===== src/rtl/array_mul_pkg.sv =====
// -----------------------------------------------------------------------------
// array_mul_pkg
//   Shared constants for the carry-save array multiplier.
//   default_k : operand width used when the instantiating code does not
//               override the multiplier's k parameter.
//   min_k     : smallest operand width the array topology supports (the final
//               ripple row needs at least two columns).
// -----------------------------------------------------------------------------
package array_mul_pkg;

  localparam int unsigned default_k = 8;
  localparam int unsigned min_k     = 2;

endpackage : array_mul_pkg


===== src/rtl/full_adder.sv =====
// -----------------------------------------------------------------------------
// full_adder
//   One-bit full-adder cell, the only arithmetic primitive of the array
//   multiplier. Purely combinational.
//
// Ports
//   a, b, cin : input  addend bits and carry in
//   sum       : output a ^ b ^ cin
//   cout      : output majority(a, b, cin)
// -----------------------------------------------------------------------------
module full_adder (
  input  logic a,
  input  logic b,
  input  logic cin,
  output logic sum,
  output logic cout
);

  assign sum  = a ^ b ^ cin;
  assign cout = (a & b) | (a & cin) | (b & cin);

endmodule : full_adder


===== src/rtl/array_mul.sv =====
// -----------------------------------------------------------------------------
// array_mul
//   Unsigned k x k array multiplier: an AND grid of partial products reduced
//   by k-1 carry-save rows of full adders, resolved by a k-bit ripple-carry
//   row, with the full 2k-bit product registered once. Latency is one cycle,
//   throughput one product per cycle, no handshake.
//
// Parameters
//   k        : operand width in bits (k >= 2)
//
// Ports
//   clk      : input  clock, rising edge active
//   rst_n    : input  asynchronous active-low reset, clears result
//   mul_cand : input  [k-1:0]   multiplicand, unsigned
//   mul_ier  : input  [k-1:0]   multiplier, unsigned
//   result   : output [2k-1:0]  registered product mul_cand * mul_ier
// -----------------------------------------------------------------------------
module array_mul
  import array_mul_pkg::*;
#(
  parameter int unsigned k = default_k
) (
  input  logic           clk,
  input  logic           rst_n,
  input  logic [k-1:0]   mul_cand,
  input  logic [k-1:0]   mul_ier,
  output logic [2*k-1:0] result
);

  // ---------------------------------------------------------------------------
  // Partial products: pp[i][j] = mul_cand[j] & mul_ier[i], weight i+j.
  // ---------------------------------------------------------------------------
  logic [k-1:0][k-1:0] pp;

  for (genvar i = 0; i < k; i++) begin : g_pp_row
    assign pp[i] = mul_cand & {k{mul_ier[i]}};
  end

  // ---------------------------------------------------------------------------
  // Carry-save rows.
  //   row_sum[i][j]   has weight i+j
  //   row_carry[i][j] has weight i+j+1
  // Row i column j adds pp[i][j], the previous row's sum one column to the
  // left (row_sum[i-1][j+1]) and the previous row's carry of the same column;
  // all three carry weight i+j. sum_up[i] is row i's sum shifted down one
  // column, with a zero entering the top where no previous sum exists.
  // ---------------------------------------------------------------------------
  logic [k-1:0][k-1:0] row_sum;
  logic [k-1:0][k-1:0] row_carry;
  logic [k-1:0][k-1:0] sum_up;

  // Row 0 is the first partial product passed straight through.
  assign row_sum[0]   = pp[0];
  assign row_carry[0] = '0;

  for (genvar i = 0; i < k; i++) begin : g_sum_up
    assign sum_up[i] = {1'b0, row_sum[i][k-1:1]};
  end

  for (genvar i = 1; i < k; i++) begin : g_csa_row
    for (genvar j = 0; j < k; j++) begin : g_csa_col
      full_adder u_fa (
        .a    (pp[i][j]),
        .b    (sum_up[i-1][j]),
        .cin  (row_carry[i-1][j]),
        .sum  (row_sum[i][j]),
        .cout (row_carry[i][j])
      );
    end
  end

  // ---------------------------------------------------------------------------
  // Low product bits: bit i is the column-0 sum of row i; nothing else ever
  // adds into that weight once row i has produced it.
  // ---------------------------------------------------------------------------
  logic [k-1:0] prod_lo;

  for (genvar i = 0; i < k; i++) begin : g_lo
    assign prod_lo[i] = row_sum[i][0];
  end

  // ---------------------------------------------------------------------------
  // Final ripple-carry row: resolves the last row's shifted sum and carry
  // vectors into product bits k .. 2k-1.
  // ---------------------------------------------------------------------------
  logic [k:0]   rip_c;
  logic [k-1:0] rip_sum;

  assign rip_c[0] = 1'b0;

  for (genvar j = 0; j < k; j++) begin : g_ripple
    full_adder u_fa (
      .a    (sum_up[k-1][j]),
      .b    (row_carry[k-1][j]),
      .cin  (rip_c[j]),
      .sum  (rip_sum[j]),
      .cout (rip_c[j+1])
    );
  end

  // The top ripple column only sees the last carry and the ripple carry, and
  // the two are never both set because the product always fits in 2k bits.
  // So sum | cout equals sum there, and folding cout in keeps the cell's
  // output consumed without a separate carry-out path.
  logic [2*k-1:0] product;

  assign product = {rip_sum[k-1] | rip_c[k], rip_sum[k-2:0], prod_lo};

  // ---------------------------------------------------------------------------
  // Output register.
  // ---------------------------------------------------------------------------
  // NOTE: state is written with non-blocking assignments so every register in
  // the design samples its inputs from the same pre-edge values; blocking
  // assignments here would make results depend on process ordering.
  always_ff @(posedge clk or negedge rst_n) begin
    if (!rst_n) begin
      result <= '0;
    end else begin
      result <= product;
    end
  end

endmodule : array_mul


===== config.mk =====
export PLATFORM = asap7
export DESIGN_NAME = array_mul
export DESIGN_NICKNAME = d
export VERILOG_FILES = /design/src/rtl/array_mul_pkg.sv /design/src/rtl/full_adder.sv /design/src/rtl/array_mul.sv
export SDC_FILE = /design/constraint.sdc
export NUM_CORES = 1
export LEC_CHECK = 0
export BUFFER_PORTS_ARGS = -buffer_cell BUFx4_ASAP7_75t_R
export CAP_MARGIN = 20
export CELL_PAD_IN_SITES_DETAIL_PLACEMENT = 0
export CELL_PAD_IN_SITES_GLOBAL_PLACEMENT = 2
export CORE_MARGIN = 1
export CORE_UTILIZATION = 38
export CORNER = BC
export DETAILED_ROUTE_END_ITERATION = 10
export PLACE_DENSITY = 0.93
export RECOVER_POWER = 100
export SLEW_MARGIN = 20
export SYNTH_ARGS = -nofsm -noshare
export SYNTH_HDL_FRONTEND = slang
export SYNTH_HIERARCHICAL = 1
export SYNTH_MINIMUM_KEEP_SIZE = 0
export SYNTH_SLANG_ARGS = --single-unit

===== constraint.sdc =====
# times in ps, capacitances in fF
create_clock -name clk -period 850 [get_ports clk]
set_clock_uncertainty 15 [all_clocks]
set_input_delay 42.5 -clock clk [delete_from_list [all_inputs] [get_ports clk]]
set_output_delay 42.5 -clock clk [all_outputs]
set_load 0.5 [all_outputs]

Word-level counts from Yosys, hierarchy flattened
Cells that the tools add are included.
- bitwise operators: 360
- operator list (cell ; count):
    1-bit bitwise AND ; 152
    1-bit XOR ; 104
    1-bit bitwise OR ; 96
    8-bit bitwise AND ; 8
- register bits after elaboration: 16
- output and inout bits: 16

Depth between registers and ports, before layout
- word-level depth: 39
- gate-level depth with buffers: 32
- depth with buffers taken out: 32

Hierarchy
Netlist, hierarchy kept.
- by module, submodules not included (module ; instances ; cells an instance ; area each (µm²) ; seq. area each (µm²)):
    full_adder ; 64 ; 3 ; 0.350 ; 0.000
    array_mul ; 1 ; 99 ; 12.539 ; 6.065

Least setup slack after synthesis
Ideal clock, no wire load.
- path type: input to register
- start: input port mul_ier[1]
- end: register result[15]
- library setup time: 5.2 ps
- data arrival time: 672.5 ps
- required time: 829.8 ps
- path slack: 157.4 ps
- stages: 32
- cell sequence: AND2x2 -> FAx1 -> INVx3 -> FAx1 -> INVx3 -> FAx1 -> INVx3 -> FAx1 -> INVx3 -> FAx1 -> INVx3 -> FAx1 -> INVx3 -> FAx1 -> INVx3 -> FAx1 -> INVx3 -> FAx1 -> INVx3 -> FAx1 -> INVx3 -> FAx1 -> INVx3 -> FAx1 -> INVx3 -> FAx1 -> INVx3 -> FAx1 -> INVx3 -> FAx1 -> INVx3 -> OR2x2
- RTL lines (element ; line ; RTL):
    start, declared ; array_mul.sv:26 ; input logic [k-1:0] mul_ier,
    end signal, assigned ; array_mul.sv:119 ; result <= product;
    end, declared ; array_mul.sv:27 ; output logic [2*k-1:0] result

==> flow_summary.json <==
{
  "relSlewSlack_pct": 84.5,
  "die_x_um": 11.6,
  "finalSetupViolCount": 0,
  "seqPwrFrac_pct": 12.4,
  "cts_buffer_depth": 2,
  "io_buffers": 33,
  "layout_common_cells": "INVx3 (128), AND2x2 (64), FAx1 (64), BUFx4 (32), TIELOx1 (17)",
  "post-route-util_pct": 46.5,
  "clkTransAtPathRegs_ps": 18,
  "cts_sinks": 16,
  "cts_resized": 0,
  "antenna_left": 0,
  "drive_gt1_share_pct": 64.1,
  "fp.dieArea_um2": 134,
  "cts_hold_buf": 1,
  "power.switching_mw": 0.246,
  "power.share.combinational_pct": 85.0,
  "core_area_um2": 90.3,
  "period_needed_ps": 706,
  "dr.pass1.iters": 3,
  "netlist_area_um2": 34.9,
  "rsz0062_at_grt": "no",
  "instances_no_fill": 429,
  "syn_area_per_cell_um2": 0.120,
  "grt_pass1_vias": 2069,
  "grt_pass1_wl_um": 807,
  "drv_cap": 0,
  "row_count": 35,
  "worst_setup_path_start_kind": "input port",
  "gp_congestion": 0.531,
  "final_common_cell": "INVx3",
  "power_density_nw_per_um2": 11400,
  "ys.warnings.count": 96,
  "max_stage_delay_ps": 45,
  "placed_cell_area_um2": 41.7,
  "crit_path_end_kind": "flip-flop",
  "die_h_um": 11.6,
  "layout.nets": 443,
  "hold_class": "in -> async",
  "fin_crit_sh_pct": 83.1,
  "initial_core_util_pct": 38.7,
  "synth-seq-cells": 16,
  "slew_violations": 0,
  "critical_path_class": "in -> reg",
  "root_buffer": "BUFx2",
  "seq_area_frac_synth_pct": 17.4,
  "whs_ps": 11.7,
  "synth.distinct_cells": 8,
  "dp_hpwl_um": 407,
  "grtUsageTotal_pct": 4.31,
  "final-seq-area_um2": 6.07,
  "grt_max_degree": 17,
  "crit_required_ps": 862,
  "postLayoutCellArea_um2": 42.0,
  "largestRegisters": "result x16",
  "status": "finished, final reports clean",
  "vias": 1808,
  "switching_share_pct": 51.4,
  "dp.cells": 425,
  "tns_ps": 0,
  "synth_cells": 291,
  "cts_inserted_buffers": 3,
  "cp_data_arrival_time_ps": 718,
  "drc": 0,
  "multiInputGateArea_um2": 18.7,
  "worst_path_max_delay_cell": "FAx1",
  "design.portCount": 34,
  "syn_to_final_growth_pct": 20.1,
  "worst_pin_slew_ps": 49.5,
  "drtIter0Drc": 80,
  "routedWlPerCell_um": 0.907,
  "cts_tree": "done",
  "cts_max_level": 1,
  "hold_viol_final": 0,
  "nFillCells": 509,
  "largest_register_ffs": 16,
  "cts_setup_buffers": 0,
  "peakVddDrop_mv": 3.56,
  "clockPowerShare_pct": 2.6,
  "grt_overflow": 0,
  "power.leakage_nw": 27.1,
  "regMostFlops": "result",
  "cp_max_fo": 8,
  "p_int_mw": 0.233,
  "routed_wirelength_um": 389,
  "max_freq_ghz": 1.42,
  "antenna_cells": 0,
  "drt-vias-per-instance": 4.21
}
logic make-up after synthesis:
family,count (synthesis),synth area share (%)
buffers and inverters,144,28.7
and+or+nand+nor,65,16.3
adders and majority gates,64,37.4
DFF,16,17.4
other,2,0.250
worst max path at each step:
stage	start	end	slack (ps)	cells past startpoint
3_3_place_gp	mul_ier[1]	result[15]	108	33
6_report	mul_ier[1]	result[15]	144	33
2_1_floorplan	mul_ier[1]	result[15]	157	32
5_1_grt	mul_ier[1]	result[15]	110	33
3_5_place_dp	mul_ier[1]	result[15]	105	33
4_1_cts	mul_ier[1]	result[15]	140	33
through the flow:
step           worst slack [ps]  power [mW]
6_report                    144       0.478
5_1_grt                     110       0.503
4_1_cts                     140       0.484
3_5_place_dp                105       0.472
2_1_floorplan               157       0.427
3_3_place_gp                108       0.471
synthesized netlist by cell type:
library cell	count	area, um^2
FAx1	64	13.1
INVx1	16	0.700
INVx3	128	9.33
DFFASRHQNx1	16	6.07
OR2x2	1	0.0875
TIELOx1	1	0.0437
AND2x2	64	5.60
TIEHIx1	1	0.0437
power by group through the flow:
stage / sequential (mW) / combinational (mW) / clock [mW]
finish: 0.0593 / 0.407 / 0.0124
global route: 0.0596 / 0.429 / 0.0137
CTS: 0.0594 / 0.412 / 0.0130
detailed placement: 0.0603 / 0.412 / 0
global placement: 0.0601 / 0.410 / 0
floorplan: 0.0599 / 0.367 / 0
routing by layer:
| metal | GRT usage, % | wire, um |
|---|---|---|
| M7 | 0 | 0 |
| M6 | 0 | 0 |
| M5 | 1.75 | 20 |
| M4 | 0.713 | 13 |
| M3 | 9.16 | 208 |
| M2 | 9.35 | 146 |
worst max-delay path: cells and delay by family:
family / cells / cell delay (ps)
buffers and inverters: 16 / 158
AND/OR/NAND/NOR: 2 / 35
adder cells (fa/ha/maj): 15 / 478
final cells by class:
| class | count | share of cell area [%] |
|---|---|---|
| sequential | 16 | 14.5 |
| tie | 33 | 3.44 |
| timing repair buffer | 34 | 8.13 |
| clock buffer | 3 | 0.521 |
| inverter | 144 | 23.9 |
| tap | 70 | 4.86 |
| multi-input combinational | 129 | 44.7 |
No activity file was read; power rests on OpenSTA's default activity.
